==> src/rtl/shift_pkg.sv <==
// shift_pkg: shared state encoding and default sizes for the shift-register blocks.
package shift_pkg;
   localparam int DEF_WIDTH = 8;
   localparam int DEF_AMTW  = 3;
   typedef enum logic [1:0] {
      S_IDLE  = 2'd0,
      S_SHIFT = 2'd1,
      S_DONE  = 2'd2
   } state_e;
endpackage

==> src/rtl/shift_cnt.sv <==
// shift_cnt: loadable down-counter that stops at zero and flags a count of one.
module shift_cnt #(
   parameter int AMTW = shift_pkg::DEF_AMTW
) (
   input  logic            clk,
   input  logic            rst,
   input  logic            load,
   input  logic            dec,
   input  logic [AMTW-1:0] load_val,
   output logic            is_one
);
   logic [AMTW-1:0] cnt_q, cnt_d;
   always_comb begin
      cnt_d = load ? load_val : (dec && cnt_q != '0) ? cnt_q - 1'b1 : cnt_q;
   end
   always_ff @(posedge clk or posedge rst) begin
      if (rst) cnt_q <= '0;
      else     cnt_q <= cnt_d;
   end
   assign is_one = cnt_q == AMTW'(1);
endmodule

==> src/rtl/shift_right_unit.sv <==
// shift_right_unit: multi-cycle logical/arithmetic right shifter, one bit per cycle.
module shift_right_unit
   import shift_pkg::*;
#(
   parameter int WIDTH = DEF_WIDTH,
   parameter int AMTW  = DEF_AMTW
) (
   input  logic             clk,
   input  logic             rst,
   input  logic             start,
   input  logic             arith,
   input  logic [AMTW-1:0]  amt,
   input  logic [WIDTH-1:0] d,
   output logic             busy,
   output logic             done,
   output logic [WIDTH-1:0] q
);
   state_e           state_q, state_d;
   logic [WIDTH-1:0] data_q, data_d;
   logic             arith_q, arith_d;
   logic             busy_q, busy_d;
   logic             done_q, done_d;
   logic             load, dec, cnt_is_one;
   shift_cnt #(.AMTW(AMTW)) u_cnt (
      .clk      (clk),
      .rst      (rst),
      .load     (load),
      .dec      (dec),
      .load_val (amt),
      .is_one   (cnt_is_one)
   );
   // DONE accepts a new start just like IDLE so back-to-back requests lose no cycle.
   always_comb begin
      state_d = state_q;
      data_d  = data_q;
      arith_d = arith_q;
      load    = 1'b0;
      dec     = 1'b0;
      case (state_q)
         S_IDLE, S_DONE: begin
            state_d = S_IDLE;
            if (start) begin
               data_d  = d;
               arith_d = arith;
               load    = 1'b1;
               state_d = (amt != '0) ? S_SHIFT : S_DONE;
            end
         end
         S_SHIFT: begin
            data_d  = {arith_q & data_q[WIDTH-1], data_q[WIDTH-1:1]};
            dec     = 1'b1;
            state_d = cnt_is_one ? S_DONE : S_SHIFT;
         end
         default: begin
            state_d = S_IDLE;
            data_d  = '0;
            arith_d = 1'b0;
         end
      endcase
      busy_d = state_d == S_SHIFT;
      done_d = state_d == S_DONE;
   end
   always_ff @(posedge clk or posedge rst) begin
      if (rst) begin
         state_q <= S_IDLE;
         data_q  <= '0;
         arith_q <= 1'b0;
         busy_q  <= 1'b0;
         done_q  <= 1'b0;
      end else begin
         state_q <= state_d;
         data_q  <= data_d;
         arith_q <= arith_d;
         busy_q  <= busy_d;
         done_q  <= done_d;
      end
   end
   assign busy = busy_q;
   assign done = done_q;
   assign q    = data_q;
endmodule

==> config.mk <==
export PLATFORM = asap7
export DESIGN_NAME = shift_right_unit
export DESIGN_NICKNAME = d
export VERILOG_FILES = /design/src/rtl/shift_pkg.sv /design/src/rtl/shift_cnt.sv /design/src/rtl/shift_right_unit.sv
export SDC_FILE = /design/constraint.sdc
export NUM_CORES = 1
export LEC_CHECK = 0
export BUFFER_PORTS_ARGS = -buffer_cell BUFx2_ASAP7_75t_R
export CORE_AREA = 1 1 7.9 8.1
export CORNER = TC
export DETAILED_ROUTE_END_ITERATION = 10
export DIE_AREA = 0 0 8.9 9.1
export PLACE_DENSITY = 0.57
export SLEW_MARGIN = 25
export SYNTH_ARGS = -nofsm -noshare
export SYNTH_HDL_FRONTEND = slang
export SYNTH_SLANG_ARGS = --single-unit
==> constraint.sdc <==
# times in ps, capacitances in fF
create_clock -name clk -period 200 [get_ports clk]
set_input_delay 20 -clock clk [delete_from_list [all_inputs] [get_ports clk]]
set_output_delay 20 -clock clk [all_outputs]
set_load 2 [all_outputs]
==> impl_metrics.tcl <==
set metrics [dict create \
    grt_max_degree 15 \
    clock.fmax_mhz 5210 \
    peakVddDrop_mv 4.61 \
    synth_flop_cell "DFFASRHQNx1" \
    cp_max_fo 11 \
    slew_headroom_pct 62.1 \
    numPortBuffers 24 \
    dieArea_sq_um 81.0 \
    io_pins 25 \
    cts_root_buf "BUFx2" \
    place_hpwl_um 193 \
    setup_viol 0 \
    dr.pass1.iters 2 \
    final_nets 146 \
    critPathLaunchType "flip-flop" \
    core_sq_um 48.1 \
    antennaDiodeCount 0 \
    area_delta_synth_final_pct 40.2 \
    clkTransAtPathRegs_ps 28 \
    yosysUniqueCellTypes 23 \
    power_density_nw_per_um2 28600 \
    syn_area_sq_um 11.2 \
    final-max-slew-violation-count 0 \
    wire_per_inst_um 1.33 \
    grt_overflow 0 \
    fin_worst_skew_ps 3.76 \
    critPathRequiredTime_ps 228 \
    dpl-instance-area_sq_um 15.1 \
    final_cell_mix "30 x BUFx2, 15 x AO21x1, 14 x DFFASRHQNx1, 14 x TIEHIx1, 13 x INVx1" \
    post-route-drc-count 0 \
    yosys_warnings 1 \
    worst_pin_slew_ps 121 \
    fillers 260 \
    endpoint_kind "flip-flop" \
    min_path_type "input port to async pin" \
    p_leak_nw 10.0 \
    cts-buffers-inserted 3 \
    arrival_ps 220 \
    viasPerCell 5.13 \
    finalCritPeriodShare_pct 96.0 \
    grt_pass1_wl_um 400 \
    worstSetupPathType "flip-flop to flip-flop" \
    start_util_pct 23.3 \
    final.setup.tns_ps 0 \
    min_period_ps 192 \
    cap_viol_max_count 0 \
    final_area_sq_um 15.8 \
    rows 26 \
    utilization_pct 32.7 \
    routabilityCongestion 0.496 \
    async_reset_ff_share_pct 100 \
    avgSynthCellArea_sq_um 0.132 \
    syn_inst 85 \
    hold_violations 0 \
    antenna_left 0 \
    vias 933 \
    clkSinkCount 14 \
    die_y_um 9.10 \
    cts_tree "done" \
    whs_ps 0.0784 \
    drt_first_iter_violations 10 \
    grt_pass1_vias 950 \
    clk_latency_ps 43 \
    final_common_cell "BUFx2" \
    ys_ff_latch 14 \
    die_width_um 8.90 \
    htreeDepth 1 \
    status "completed" \
    layout-drive-gt1-share_pct 41.5 \
    cts.path.max_buffers 2 \
    grtUsageTotal_pct 3.99 \
    rsz0062_at_grt "no" \
    wirelength_um 242 \
    ys_seq_area_share_pct 47.2 \
    total_power_w 0.000451 \
]
## path summary, 6_finish.rpt
check	startpoint	to	slack, ps	cells past startpoint
setup / recovery	state_q[0]	u_cnt.cnt_q[1]	8	4
hold / removal	rst	q[1]	0.08	2
setup reg to reg	state_q[0]	u_cnt.cnt_q[1]	8	4
hold reg to reg	arith_q	arith_q	67	2
max in group asynchronous	rst	q[7]	173	2
min in group clk	amt[1]	done	3	3
## logic make-up (layout without fill, tap and decap cells)
kind of cell	count (synthesis)	after routing	share of synthesized area [%]
AOI/OAI and AO/OA	25	25	22.7
and+or+nand+nor	25	25	19.7
buffers and inverters	20	52	9.99
DFF	14	14	47.2
other	1	14	0.389
## sequential cells by signal (all words and copies together), names as in the netlist
name	flops
state_q	1
done	1
u_cnt.cnt_q	3
q	8
arith_q	1
## metal layers
metal  routed length (um)  up-vias  GRT usage [%]
M7                      0        -              0
M6                      0        0              0
M5                      6        0          0.941
M4                     22       13           2.52
M3                    116       54           7.67
M2                     96      507           8.33
M1                      -      359              -
## layout make-up
type                            instances  area [sq um]  area share [%]
Tie cell                               14         0.612            3.89
Timing Repair Buffer                   32          2.41            15.3
Inverter                               16         0.758            4.81
Tap cell                               52          1.52            9.62
Sequential cell                        14          5.31            33.7
Multi-Input combinational cell         50          4.77            30.2
Clock buffer                            4         0.394            2.50
## through the flow
stage	worst slack [ps]	instances
after floorplan	-9.12	98
after global placement	18.2	175
after CTS	4.85	182
after global routing	1.65	182
final	7.99	182
after detailed placement	15.3	175
## cell usage after synthesis (2+ instances only)
cell type	n	share of area [%]
OAI21x1	2	2.1
AND2x2	10	7.8
AO21x1	15	12
INVx1	14	5.4
BUFx2	2	1.3
DFFASRHQNx1	14	47
AO32x1	3	3.1
OR3x1	4	3.1
AND3x1	7	5.4
## power by group
group          leakage, nW  switching, W  internal [W]  total [W]
clock                0.443     0.0000276     0.0000321  0.0000597
combinational         7.25      0.000116      0.000123   0.000239
sequential            2.32     0.0000228      0.000129   0.000152
total                 10.0      0.000167      0.000284   0.000451
## critical path, stage by stage, from the launching register on
cell,delay [ps]
DFFASRHQNx1,71
INVx3,24
AND4x2,41
AND2x2,21
AO221x2,20
## what timing repair did
item / 4_1_cts / 5_1_grt
resized for setup: 0 / 1
endpoints found under the setup margin: 1 / 1
hold endpoints to repair: 3 / 0
setup buffers: 1 / 0
gates cloned: 0 / 0
hold buffers: 3 / 0
Power figures use the tool's default switching activity.
